==> config.mk <==
export PLATFORM = ihp-sg13g2
export DESIGN_NAME = scoreboard_reg_file_flat
export DESIGN_NICKNAME = d
export VERILOG_FILES = /design/src/rtl/scoreboard_reg_file_if.sv /design/src/rtl/scoreboard_reg_file.sv /design/src/flat_wrapper.sv
export SDC_FILE = /design/constraint.sdc
export NUM_CORES = 2
export LEC_CHECK = 0
export ABC_AREA = 1
export BUFFER_PORTS_ARGS = -buffer_cell sg13g2_buf_2
export CAP_MARGIN = 30
export CORE_UTILIZATION = 61
export DETAILED_ROUTE_END_ITERATION = 10
export PLACE_DENSITY = 0.86
export SLEW_MARGIN = 20
export SYNTH_ARGS = -nofsm -noshare
export SYNTH_HDL_FRONTEND = slang
export SYNTH_SLANG_ARGS = --single-unit
==> constraint.sdc <==
create_clock -name clk -period 4.2 [get_ports clk]
set_clock_uncertainty 0.15 [all_clocks]
set_input_delay 0.42 -clock clk [delete_from_list [all_inputs] [get_ports clk]]
set_output_delay 0.42 -clock clk [all_outputs]
set_load 0.05 [all_outputs]
==> src/rtl/scoreboard_reg_file_if.sv <==
// Writeback, read and issue signals of the scoreboarded register file.
// The master is the pipeline; the slave is the register file.
interface scoreboard_reg_file_if #(
  parameter int BIT_WIDTH       = 32,
  parameter int REG_INDEX_WIDTH = 4
);
  logic                       en_write;
  logic [REG_INDEX_WIDTH-1:0] dr_ind;
  logic [BIT_WIDTH-1:0]       data_in;
  logic [REG_INDEX_WIDTH-1:0] sr1_ind;
  logic [REG_INDEX_WIDTH-1:0] sr2_ind;
  logic [BIT_WIDTH-1:0]       sr1;
  logic [BIT_WIDTH-1:0]       sr2;
  logic                       sr1_busy;
  logic                       sr2_busy;
  logic                       issue_valid;
  logic [REG_INDEX_WIDTH-1:0] issue_ind;
  logic                       issue_ready;
  logic [REG_INDEX_WIDTH:0]   busy_count;

  modport master (
    output en_write, dr_ind, data_in, sr1_ind, sr2_ind, issue_valid, issue_ind,
    input  sr1, sr2, sr1_busy, sr2_busy, issue_ready, busy_count
  );

  modport slave (
    input  en_write, dr_ind, data_in, sr1_ind, sr2_ind, issue_valid, issue_ind,
    output sr1, sr2, sr1_busy, sr2_busy, issue_ready, busy_count
  );
endinterface

==> src/rtl/scoreboard_reg_file.sv <==
// Register file with a per-register busy scoreboard, optional write-through
// forwarding and an optional hard-wired zero register.

module sb_rd_port #(
  parameter int BIT_WIDTH       = 32,
  parameter int REG_INDEX_WIDTH = 4,
  parameter bit ZERO_REG        = 1'b1,
  parameter bit BYPASS          = 1'b1
) (
  input  logic [REG_INDEX_WIDTH-1:0]                          ind,
  input  logic [(1<<REG_INDEX_WIDTH)-1:0][BIT_WIDTH-1:0]      regs,
  input  logic [(1<<REG_INDEX_WIDTH)-1:0]                     busy,
  input  logic                                                wr_ok,
  input  logic [REG_INDEX_WIDTH-1:0]                          dr_ind,
  input  logic [BIT_WIDTH-1:0]                                data_in,
  output logic [BIT_WIDTH-1:0]                                data,
  output logic                                                data_busy
);
  logic zero, fwd;

  // wr_ok already excludes a zeroed r0, so fwd never fires for it
  assign zero = ZERO_REG && (ind == '0);
  assign fwd  = BYPASS && wr_ok && (dr_ind == ind);

  always_comb begin
    data      = regs[ind];
    data_busy = busy[ind];
    if (zero) begin
      data      = '0;
      data_busy = 1'b0;
    end else if (fwd) begin
      data      = data_in;
      data_busy = 1'b0;
    end
  end
endmodule

module scoreboard_reg_file #(
  parameter int                   BIT_WIDTH       = 32,
  parameter int                   REG_INDEX_WIDTH = 4,
  parameter logic [BIT_WIDTH-1:0] RESET_VALUE     = '0,
  parameter bit                   ZERO_REG        = 1'b1,
  parameter bit                   BYPASS          = 1'b1
) (
  input logic                  clk,
  input logic                  reset,
  scoreboard_reg_file_if.slave bus
);
  localparam int DEPTH = 1 << REG_INDEX_WIDTH;
  localparam int NUM_RD = 2;

  logic [DEPTH-1:0][BIT_WIDTH-1:0] regs;
  logic [DEPTH-1:0]                busy, busy_nxt, set_vec, clr_vec;
  logic [REG_INDEX_WIDTH:0]        cnt;
  logic                            wr_ok, issue_zero, issue_fire, inc, dec;

  logic [NUM_RD-1:0][REG_INDEX_WIDTH-1:0] rd_ind;
  logic [NUM_RD-1:0][BIT_WIDTH-1:0]       rd_data;
  logic [NUM_RD-1:0]                      rd_busy;

  assign wr_ok      = bus.en_write && !(ZERO_REG && (bus.dr_ind == '0));
  assign issue_zero = ZERO_REG && (bus.issue_ind == '0);

  assign bus.issue_ready = issue_zero || !busy[bus.issue_ind] ||
                           (bus.en_write && (bus.dr_ind == bus.issue_ind));
  assign issue_fire = bus.issue_valid && bus.issue_ready && !issue_zero;

  assign set_vec  = issue_fire ? (DEPTH'(1) << bus.issue_ind) : '0;
  assign clr_vec  = wr_ok ? (DEPTH'(1) << bus.dr_ind) : '0;
  // set after clear: a same-index issue keeps the register reserved
  assign busy_nxt = (busy & ~clr_vec) | set_vec;

  // count only real bit transitions so cnt tracks popcount(busy) exactly
  assign inc = issue_fire && !busy[bus.issue_ind];
  assign dec = wr_ok && busy[bus.dr_ind] &&
               !(issue_fire && (bus.issue_ind == bus.dr_ind));

  always_ff @(posedge clk) begin
    if (reset) begin
      for (int i = 0; i < DEPTH; i++) regs[i] <= RESET_VALUE;
      busy <= '0;
      cnt  <= '0;
    end else begin
      if (wr_ok) regs[bus.dr_ind] <= bus.data_in;
      busy <= busy_nxt;
      case ({inc, dec})
        2'b10:   cnt <= cnt + 1'b1;
        2'b01:   cnt <= cnt - 1'b1;
        default: cnt <= cnt;
      endcase
    end
  end

  assign bus.busy_count = cnt;

  assign rd_ind = {bus.sr2_ind, bus.sr1_ind};

  for (genvar p = 0; p < NUM_RD; p++) begin : g_rd
    sb_rd_port #(
      .BIT_WIDTH       (BIT_WIDTH),
      .REG_INDEX_WIDTH (REG_INDEX_WIDTH),
      .ZERO_REG        (ZERO_REG),
      .BYPASS          (BYPASS)
    ) u_rd (
      .ind       (rd_ind[p]),
      .regs      (regs),
      .busy      (busy),
      .wr_ok     (wr_ok),
      .dr_ind    (bus.dr_ind),
      .data_in   (bus.data_in),
      .data      (rd_data[p]),
      .data_busy (rd_busy[p])
    );
  end

  assign bus.sr1      = rd_data[0];
  assign bus.sr2      = rd_data[1];
  assign bus.sr1_busy = rd_busy[0];
  assign bus.sr2_busy = rd_busy[1];
endmodule

==> src/flat_wrapper.sv <==
// flat-port wrapper written by rule: the top's interface ports become plain ports
module scoreboard_reg_file_flat 
#(
  parameter int                   BIT_WIDTH       = 32,
  parameter int                   REG_INDEX_WIDTH = 4,
  parameter logic [BIT_WIDTH-1:0] RESET_VALUE     = '0,
  parameter bit                   ZERO_REG        = 1'b1,
  parameter bit                   BYPASS          = 1'b1
)
  (clk, reset, bus_en_write, bus_dr_ind, bus_data_in, bus_sr1_ind, bus_sr2_ind, bus_issue_valid, bus_issue_ind, bus_sr1, bus_sr2, bus_sr1_busy, bus_sr2_busy, bus_issue_ready, bus_busy_count);
  scoreboard_reg_file_if #(.BIT_WIDTH(BIT_WIDTH), .REG_INDEX_WIDTH(REG_INDEX_WIDTH)) bus_i ();
  input logic clk;
  input logic reset;
  input wire logic [$bits(bus_i.en_write)-1:0] bus_en_write;
  input wire logic [$bits(bus_i.dr_ind)-1:0] bus_dr_ind;
  input wire logic [$bits(bus_i.data_in)-1:0] bus_data_in;
  input wire logic [$bits(bus_i.sr1_ind)-1:0] bus_sr1_ind;
  input wire logic [$bits(bus_i.sr2_ind)-1:0] bus_sr2_ind;
  input wire logic [$bits(bus_i.issue_valid)-1:0] bus_issue_valid;
  input wire logic [$bits(bus_i.issue_ind)-1:0] bus_issue_ind;
  output wire logic [$bits(bus_i.sr1)-1:0] bus_sr1;
  output wire logic [$bits(bus_i.sr2)-1:0] bus_sr2;
  output wire logic [$bits(bus_i.sr1_busy)-1:0] bus_sr1_busy;
  output wire logic [$bits(bus_i.sr2_busy)-1:0] bus_sr2_busy;
  output wire logic [$bits(bus_i.issue_ready)-1:0] bus_issue_ready;
  output wire logic [$bits(bus_i.busy_count)-1:0] bus_busy_count;
  assign bus_i.en_write = bus_en_write;
  assign bus_i.dr_ind = bus_dr_ind;
  assign bus_i.data_in = bus_data_in;
  assign bus_i.sr1_ind = bus_sr1_ind;
  assign bus_i.sr2_ind = bus_sr2_ind;
  assign bus_i.issue_valid = bus_issue_valid;
  assign bus_i.issue_ind = bus_issue_ind;
  assign bus_sr1 = bus_i.sr1;
  assign bus_sr2 = bus_i.sr2;
  assign bus_sr1_busy = bus_i.sr1_busy;
  assign bus_sr2_busy = bus_i.sr2_busy;
  assign bus_issue_ready = bus_i.issue_ready;
  assign bus_busy_count = bus_i.busy_count;
  scoreboard_reg_file #(.BIT_WIDTH(BIT_WIDTH), .REG_INDEX_WIDTH(REG_INDEX_WIDTH), .RESET_VALUE(RESET_VALUE), .ZERO_REG(ZERO_REG), .BYPASS(BYPASS)) u_core (.clk(clk), .reset(reset), .bus(bus_i));
endmodule
==> impl_summary.txt <==
----------------------------------------------------
[Synth]
  Largest cells by area after synthesis ... dfrbpq_1 45%, a21oi_1 15%, o21ai_1 14%, buf_1 5.5%, inv_1 5.4%
  Main combinational cell family by area after synthesis ... compound AO/OA/AOI/OAI gates
  Synth Warn # ... 1
  Post-synth top area share ... between 40 and 50%
  Xor/xnor share of the synthesized area ... less than 1%
  Part of the Yosys area used for sequential elements ... 44.6%
  Most instantiated cells after synthesis ... 924 x a21oi_1, 842 x o21ai_1, 542 x inv_1
  Gate count of the mapped netlist ... 4029
  Simple-gate area share of the yosys netlist ... 6.52%
  Post-synthesis instance area ... 54900 um^2
  Compound-cell area share of the yosys netlist ... 36.1%
  Most used flip-flop cell after synthesis ... dfrbpq_1
  Biggest area consumer among synthesized cells ... dfrbpq_1
  Most frequent cell after synthesis ... a21oi_1
  Multiplexer fraction of the synthesized cell area ... 0%
  Count of unique library cells instantiated by Yosys ... 33
  Synthesis-stage register bit count ... 500
  Average footprint of a synthesized cell ... around 14 um^2

[Routing]
  Final Routed Wirelength ... about 140 mm
  Metal3 wire length ... roughly 60 mm
  Total routed wire length on the Metal2 layer ... approximately 63 mm
  Number of detailed-routing iterations run before antenna repair ... 5
  Sum of Metal4 wire segment lengths after detailed routing ... roughly 19 mm
  Antenna Violating Nets Remaining ... 0
  Via count of the routed design ... between 30000 and 40000
  Wirelength per Cell ... around 30 um
  Avg Vias per Cell ... between 6 and 7
  Number of design-rule violations left by the first detailed-router iteration ... roughly 3600
  DRC violation count after routing ... 0

[Timing]
  Sum Neg Setup Slack ... 0 ns
  Max-fanout violation count ... 1
  Final clock period utilization by the worst path ... 78.9%
  Minimum clock period after layout ... between 3 and 4 ns
  Slew at the pin closest to its max-slew limit ... 0.785 ns
  RSZ-0062 raised after global routing ... no
  Fmax ... between 300 and 400 MHz
  Max-slew headroom at the worst pin ... between 60% and 70%
  Number of failing hold endpoints at the final stage ... 0
  Total setup violations reported at the end of the flow ... 0
  Final number of max-transition violations ... 0

[Worst setup path]
  Startpoint type of the worst setup path ... input port
  Maximum cell stage delay along the critical path ... just over 0.6 ns
  Worst-case reg-to-reg path depth ... 15
  Cell at the slowest stage of the critical path ... nor4_2
  Endpoint kind of the worst setup timing path ... output pin
  Most numerous cell on the critical path ... buf_2
  Cells traversed along the worst timing path ... buf_2, buf_1, nor3_1, nor2_1, nor2_1, nor4_2, buf_8, buf_2, buf_1, nor4_1, a221oi_1, buf_2
  Worst reg2reg startpoint ... u_core.busy[14]
  Reg2reg setup slack ... around 2.5 ns
  Reg-to-reg critical path endpoint ... u_core.bus.busy_count[4]
  Req. time, crit path ... between 3 and 4 ns
  Buffers & Inverters on Critical Path ... 6
  Cell class contributing the biggest share of worst-path delay ... simple AND/OR/NAND/NOR gates
  Largest fanout on the critical path ... 8
  CP Class ... in -> out
  CP Launch Point ... bus_dr_ind[2]
  Crit path DAT ... between 2 and 3 ns

[Clocking]
  Count of clock tree sinks ... 500
  Post-CTS Resized ... 0
  H-tree levels ... 4
  Max Root-Sink Buffers ... 3
  Reg clk slew, reported paths ... roughly 0.020 ns
  Total CTS buffers ... 80
  Setup bufs post-CTS ... 0
  Hold buffers post-CTS ... 0
  CTS root buf ... buf_16
  TritonCTS clock tree ... built
  Clock insertion delay at the later pin of the skew report ... between 0.3 and 0.4 ns

[Finish]
  Fin util ... around 73%
  Count of non-filler cells in the finished layout ... 4872
  Diodes inserted ... 0
  Number of nets at the end of the flow ... about 4900
  Layout overhead on the synthesized area ... 16.7%
  Layout filler cell count ... roughly 4000
  Fraction of final layout cells sized beyond drive strength 1 ... under 10%

[Pwr]
  PwrDens ... roughly 190 nW/um^2
  Leakage ... 1890 nW
  Maximum VDD drop ... between 3 and 4 mV

[Min path]
  Cells on Worst Hold Path ... 2
  Worst Hold Path EP ... u_core.regs[425]
  Classification of the worst-slack hold path ... reg -> reg
  Start point of the worst min-delay path ... u_core.regs[425]

[Placed design]
  Number of buffers added on ports ... approximately 120
  Last weighted congestion value of the routability-driven placer ... approximately 0.54
  Count of placed standard cells including taps ... 4790
  Placed wire-length estimate ... around 110 mm

[Floorplanning]
  Die Outline Area ... around 110000 um^2
  Starting utilization of the core area ... between 60 and 70%
  # rows ... slightly below 80
  Placeable Area ... between 80000 and 90000 um^2
  Y dimension of the die ... 335 um
  Ports ... between 100 and 150
  Die width ... approximately 330 um
  Number of well taps ... 0

[Global routing]
  Overall global routing resource usage ... between 10% and 20%
  Antenna violations before repair ... 0
  Number of global-route vias before repair ... a little over 30000
  Total congestion overflow ... 0
  Wire length of the first global-routing pass ... 216 mm
  Maximum number of pins on one net before global-route repair ... 17

[Flow run]
  Max-cap violation count ... 0

[Outcome]
  Violations in the final reports ... max-fanout violations
  Outcome ... complete, but fails checks

----------------------------------------------------
layout make-up:
type / instances / area [um^2] / share of cell area [%]
Clock buffer: 81 / 3670 / 5.74
Clock inverter: 1 / 10.9 / 0.0170
Inverter: 552 / 3040 / 4.75
Multi-Input combinational cell: 2511 / 23700 / 36.9
Sequential cell: 500 / 24500 / 38.2
Tie cell: 500 / 3630 / 5.67
Timing Repair Buffer: 727 / 5540 / 8.65
worst reg2reg max path, delay by kind of cell (launching register included):
| family | cells | stage delay, ns |
|---|---|---|
| buffers and inverters | 1 | 0.12 |
| and+or+nand+nor | 13 | 0.95 |
| xor gates and xnor gates | 1 | 0.15 |
| DFF | 1 | 0.21 |
registers in the layout (all words and copies together), names as in the netlist:
signal	count
u_core.bus.busy_count	5
u_core.busy	15
u_core.regs	480
worst max-delay path by stage:
stage                        endpoint  slack [ns]  cells after the start
final                      bus_sr1[6]        0.89                     12
after global routing      bus_sr2[12]        0.77                     14
after CTS                 bus_sr2[12]        0.97                     14
after detailed placement  bus_sr2[12]         1.0                     14
after global placement     bus_sr1[0]        1.00                     11
after floorplan           bus_sr1[25]        1.92                      9
layout by cell type (no fill, tap or decap), types with 6 or more instances in the layout:
master	n
xnor2_1	9
nand3_1	13
nor4_1	61
buf_16	81
inv_4	6
inv_1	542
a21o_1	66
nor2_2	10
o21ai_1	842
nand4_1	14
nor3_1	11
nor2_1	29
a22oi_1	134
dfrbpq_1	500
a221oi_1	103
a21oi_1	924
nand2_2	22
buf_1	594
tiehi	500
nand2_1	248
xor2_1	8
buf_2	131
power by group:
group          switching [mW]  total (mW)  internal, mW
clock network            1.46        4.27          2.80
registers              0.0433        6.63          6.59
logic                   0.820        1.10         0.277
total                    2.33        12.0          9.67
per-stage QoR:
stage	worst slack, ns	instance area (um^2)	total power, mW	hold WS (ns)
after floorplan	1.92	58500	7.39	0.126
after global placement	1.00	60400	7.71	0.135
after detailed placement	0.998	60400	7.73	0.138
after CTS	0.968	64100	11.9	0.146
after global routing	0.770	64100	12.2	0.153
final	0.887	64100	12.0	0.145
per-layer routing:
metal   share of wire [%]  global-route usage, %
Metal3                 42                   24.4
Metal2                 44                   40.3
Metal5                1.0                  0.281
Metal4                 13                   1.82
cell families (layout without fill, tap and decap cells):
kind of cell	count (synthesis)	in the layout
flops	500	500
simple gates	423	423
buf+inv	1017	1361
other cells	1	500
xor+xnor	17	17
compound gates	2071	2071
(Power assumes the default switching activity.)
